`src/rtl/divisor_ula.sv`:
```
// Multi-cycle 8-bit unsigned restoring divider that borrows the datapath ALU's
// subtract mode and borrow flag to resolve one quotient bit per clock.
module divisor_ula (
  input  logic       clk,
  input  logic       rst_n,
  input  logic       inicio,
  input  logic [7:0] dividendo,
  input  logic [7:0] divisor,
  output logic       ocupado,
  output logic       pronto,
  output logic [7:0] quociente,
  output logic [7:0] resto,
  output logic       div_zero,
  output logic       controle_ula,
  output logic [7:0] ula_a,
  output logic [7:0] ula_b,
  input  logic [7:0] saida_ula,
  input  logic       zero,
  input  logic       negativo
);

  typedef enum logic [1:0] {OCIOSO, CALC, FIM} state_t;

  state_t     state;
  logic [7:0] d_reg;
  logic [7:0] r_reg;
  logic [7:0] v_reg;
  logic [2:0] cont;

  logic [7:0] shifted;
  logic [7:0] r_next;
  logic [7:0] d_next;
  logic       qbit;
  logic       unused_zero;

  assign unused_zero = zero;

  // Partial remainder stays below 128 before each shift, so dropping r_reg[7] loses nothing.
  assign shifted = {r_reg[6:0], d_reg[7]};
  assign qbit    = ~negativo;
  assign r_next  = negativo ? shifted : saida_ula;
  assign d_next  = {d_reg[6:0], qbit};

  always_comb begin
    controle_ula = 1'b0;
    ula_a        = 8'd0;
    ula_b        = 8'd0;
    if (state == CALC) begin
      controle_ula = 1'b1;
      ula_a        = shifted;
      ula_b        = v_reg;
    end
  end

  always_ff @(posedge clk or negedge rst_n) begin
    if (!rst_n) begin
      state     <= OCIOSO;
      ocupado   <= 1'b0;
      pronto    <= 1'b0;
      div_zero  <= 1'b0;
      quociente <= 8'd0;
      resto     <= 8'd0;
      d_reg     <= 8'd0;
      r_reg     <= 8'd0;
      v_reg     <= 8'd0;
      cont      <= 3'd0;
    end else begin
      pronto <= 1'b0;
      case (state)
        OCIOSO: begin
          if (inicio) begin
            ocupado <= 1'b1;
            if (divisor == 8'd0) begin
              quociente <= 8'hFF;
              resto     <= dividendo;
              div_zero  <= 1'b1;
              pronto    <= 1'b1;
              state     <= FIM;
            end else begin
              d_reg <= dividendo;
              v_reg <= divisor;
              r_reg <= 8'd0;
              cont  <= 3'd0;
              state <= CALC;
            end
          end
        end
        CALC: begin
          d_reg <= d_next;
          r_reg <= r_next;
          cont  <= cont + 3'd1;
          if (cont == 3'd7) begin
            quociente <= d_next;
            resto     <= r_next;
            div_zero  <= 1'b0;
            pronto    <= 1'b1;
            state     <= FIM;
          end
        end
        FIM: begin
          ocupado <= 1'b0;
          state   <= OCIOSO;
        end
        default: begin
          ocupado <= 1'b0;
          state   <= OCIOSO;
        end
      endcase
    end
  end

endmodule

```
`config.mk`:
```
export PLATFORM = ihp-sg13g2
export DESIGN_NAME = divisor_ula
export DESIGN_NICKNAME = d
export VERILOG_FILES = /design/src/rtl/divisor_ula.sv
export SDC_FILE = /design/constraint.sdc
export NUM_CORES = 1
export LEC_CHECK = 0
export BUFFER_PORTS_ARGS = -buffer_cell sg13g2_buf_2
export CAP_MARGIN = 10
export CELL_PAD_IN_SITES_DETAIL_PLACEMENT = 1
export CELL_PAD_IN_SITES_GLOBAL_PLACEMENT = 1
export CORE_ASPECT_RATIO = 1.2
export CORE_MARGIN = 20
export CORE_UTILIZATION = 46
export CTS_BUF_LIST = sg13g2_buf_4 sg13g2_buf_8 sg13g2_buf_16
export CTS_CLUSTER_SIZE = 8
export DETAILED_ROUTE_END_ITERATION = 16
export PLACE_DENSITY_LB_ADDON = 0.25
export SLEW_MARGIN = 5
export SYNTH_ARGS = -nofsm -noshare
export SYNTH_HDL_FRONTEND = slang
export SYNTH_SLANG_ARGS = --single-unit
```
`constraint.sdc`:
```
create_clock -name clk -period 1.7 [get_ports clk]
set_input_delay 0.34 -clock clk [delete_from_list [all_inputs] [get_ports clk]]
set_output_delay 0.34 -clock clk [all_outputs]
set_load 0.1 [all_outputs]
```
Word level (Yosys, flattened, before mapping). Cells that the tools add are included.

Add/subtract/negate cells: 1. Equality and inequality tests: 6. Multiplexer cells: 35. Bitwise gates (word level): 3. Reduce and logical (&&, ||, !) cells: 8.

Operators by type and width (number): 8-bit two-way mux (11); 8-bit case mux with 2 select lines (3); 7-bit two-way mux (2); 7-bit case mux with 2 select lines (1); 8-bit zero test (1); 1-bit two-way mux (8); 2-bit two-way mux (3); 3-bit two-way mux (2); 2-bit != test (second input constant) (3); 1-bit case mux with 2 select lines (3); 3-bit case mux with 2 select lines (1); 3-bit AND reduction (2); 2-bit case mux with 2 select lines (1); 2-bit AND reduction (2); 4-bit AND reduction (1); 3-bit by 1-bit adder with 3-bit output (second input constant) (1); 3-bit equality test (second input constant) (1); 1-bit NOT (3); 2-bit by 1-bit equality test with 1-bit output (second input constant) (1); 2-bit zero test (1); 2-bit by 1-bit != test with 1-bit output (second input constant) (1); 2-bit nonzero test (1).

Register bits after elaboration: 47. Input port bits: 29. Output and inout bits: 36. Word-level logic and storage cells: 63.

Logic depth before layout (Yosys ltp).
Depth in word-level cells: 4. Gate-level depth with buffers: 9. Gate-level depth less buffers: 6.

Worst setup path after synthesis. OpenSTA, ideal clock, no wires.

Path kind: register to output. From: register state[1]. To: output port ula_a[0]. Arrival: 1409 ps. Required time: 1360 ps. Slack: -49 ps. Stages on the path, launching flop included: 7. Buffers on the path: 3. Cell sequence: dfrbpq_1 > nand2b_1 > buf_4 > inv_2 > buf_1 > buf_1 > and2_1.

Word-level cells in the longest chain between the ends: 2.

RTL lines: from (decl) (RTL line 24) `state_t state;`; from (signal assigned) (RTL line 57) `state <= OCIOSO;`; from (signal assigned) (RTL line 78) `state <= FIM;`; from (signal assigned) (RTL line 84) `state <= CALC;`; 2-bit by 1-bit equality test with 1-bit output (RTL line 48) `if (state == CALC) begin`; 8-bit two-way mux (RTL line 48); to (decl) (RTL line 15) `output logic [7:0] ula_a,`.

Every way passes these cells.

Final worst setup path.
From: register state[1]. To: output port ula_b[0].

Word-level cells in the longest chain between the ends: 2.

RTL lines: 2-bit by 1-bit equality test with 1-bit output (RTL line 48); 8-bit two-way mux (RTL line 48); to (decl) (RTL line 16) `output logic [7:0] ula_b,`.

Every way passes these cells.

==> flow_metrics.tcl <==
set metrics [dict create \
    outcome "complete, no violations" \
    ant_nets 0 \
    synthTopCellsByArea "dfrbpq_1, mux2_1, nand2_1, and2_1, o21ai_1" \
    final_cells 305 \
    fin_crit_ps 1572 \
    grt.busiest_layer "Metal2" \
    power_density_mw_per_mm2 1108 \
    slew_headroom 0.9083 \
    core_mm2 0.008444 \
    startpoint_type "flop" \
    synth_cell_types 23 \
    crit_type "flop to output port" \
    area.growth.synth_to_final_pct 19.55 \
    cts_buffer_depth 2 \
    ctsRootBufferMaster "buf_4" \
    p_leak_nw 219.7 \
    grt_pass1_wl_um 12790 \
    use_metal3 0.09550 \
    critPathArrivalTime_ps 1230 \
    mappedNetlistNets 248 \
    via_per_inst 5.780 \
    cts_tree "built" \
    gp_congestion 0.5454 \
    syn_avg_cell_area_um2 18.69 \
    nFillCells 575 \
    layout.nets 335 \
    grt_pass1_vias 1937 \
    die_y_um 143.3 \
    drv_slew 0 \
    grt_util_metal4 0 \
    grt_start_max_net_pins 9 \
    fin_ws_ps 128.1 \
    dpl_worst_slack_ps 191.3 \
    hold_class "input port to flop" \
    finalHoldViolations 0 \
    drcViolationCount 0 \
    irDropWorstVdd_mv 5.430 \
    ys_warn_count 1 \
    cts_setup_buffers 0 \
    grt_util_all_layers 0.06561 \
    grt_remaining_overflow 0 \
    cts.clk_slew.worst_paths_ps 50 \
    cp.required_ps 1360 \
    drtPass1Iterations 4 \
    num_rows 26 \
    cp_max_fo 8 \
    fin_crit_sh 0.9246 \
    dp_hpwl_um 6886 \
    num_io_pins 65 \
    ys_ff_latch 47 \
    die_w_um 126.1 \
    max_freq_ghz 0.6362 \
    drive_gt1_frac 0.2525 \
    synth_ff_type "dfrbpq_1" \
    cts.repair.resized 0 \
    num_vias 1763 \
    skew_ps 6.968 \
    die_area_mm2 0.01808 \
    ys_seq_area_frac 0.5625 \
    antenna_found_initial 0 \
    drt-total-wl_um 8380 \
    drt-wirelength-per-cell_um 27.48 \
    clock_latency_ps 240 \
    drv_fanout 0 \
    cp-end-kind "output port" \
    cts_buffers 9 \
    ctsHoldBuffers 0 \
    maxCapViolCount 0 \
    rsz0062_at_grt "no" \
    synth_area_mm2 0.004093 \
    worst_slew_pin_slew_ps 230.0 \
    syn_inst 219 \
    grt_util_metal2 0.1787 \
    diodes 0 \
    drt-initial-drc-count 77 \
    numClockSinks 47 \
    yosys-top-cells-count "dfrbpq_1, mux2_1, nand2_1, and2_1, o21ai_1" \
    tap_cells 0 \
    post-place-cells 295 \
    post-synth-top-count-cell "dfrbpq_1" \
    synth.largest_area_cell "dfrbpq_1" \
    cts-htree-levels 3 \
    portBuffers 63 \
    start_util 0.4847 \
    finalSetupViolCount 0 \
    synth_top_cell_area_share 0.5625 \
]
path summary, 6_finish.rpt:
path | startpoint | end | slack [ps] | cells after the start
max | state[1] | ula_b[0] | 130 | 5
min | divisor[4] | v_reg[4] | 310 | 2
max reg2reg | state[1] | d_reg[3] | 340 | 6
min reg2reg | ocupado | ocupado | 310 | 2
max in group asynchronous | rst_n | quociente[3] | 840 | 3
min in group asynchronous | rst_n | v_reg[6] | 320 | 1
layout make-up:
class                      instances  area [µm²]  area share
timing repair buffer              91       818.3      0.1672
multi-input combinational        145        1557      0.3181
sequential                        47        2302      0.4705
clock buffer                       9       130.6     0.02670
clock inverter                     1       5.443    0.001112
inverter                          12       79.83     0.01631
logic make-up (layout without fill, tap and decap cells):
logic type	count (synthesis)	after routing	synth area share
buffers and inverters	27	113	0.05719
AOI/OAI and AO/OA	46	46	0.1139
and+or+nand+nor	74	74	0.1556
muxes	25	25	0.1108
DFF	47	47	0.5625
cell usage in the layout, fill, tap and decap left out, types with 2 or more instances in the layout:
master / instances
mux2_1: 25
a21oi_1: 11
nor2_1: 10
dfrbpq_1: 47
buf_2: 60
a22oi_1: 8
nand2b_1: 4
nand4_1: 2
nor4_2: 2
and2_1: 18
or2_1: 2
buf_4: 9
o21ai_1: 18
a21o_1: 8
nor2b_1: 10
nand2_1: 25
buf_8: 3
inv_1: 11
buf_1: 28
power by group:
part           switching (mW)  total [mW]  internal, mW
Combinational            1.91        2.63         0.725
Sequential              0.188        2.36          2.17
Clock                   0.234       0.430         0.196
Total                    2.33        5.42          3.09
metal layers:
metal,part of all wire,wire [µm]
Metal2,0.57,4779
Metal3,0.42,3509
Metal4,0.011,91
Metal5,0,0
worst max-delay path, cell delays in order, from the launching register on:
cell      delay, ps
dfrbpq_1        200
nand2b_1        160
inv_2           110
buf_1           190
and2_1          130
buf_2           210
stage by stage:
stage / power (mW) / hold WS [ps] / area [µm²] / setup TNS (ps) / utilization
4_1_cts: 5.472 / 302.0 / 4893 / 0 / 0.5795
6_report: 5.421 / 308.0 / 4893 / 0 / 0.5795
2_1_floorplan: 4.411 / 270.8 / 4093 / -441.2 / -
3_5_place_dp: 5.045 / 301.9 / 4757 / 0 / 0.5634
5_1_grt: 5.659 / 285.0 / 4893 / 0 / 0.5795
3_3_place_gp: 4.976 / 280.4 / 4757 / 0 / 0.5634
(Power assumes the default switching activity.)
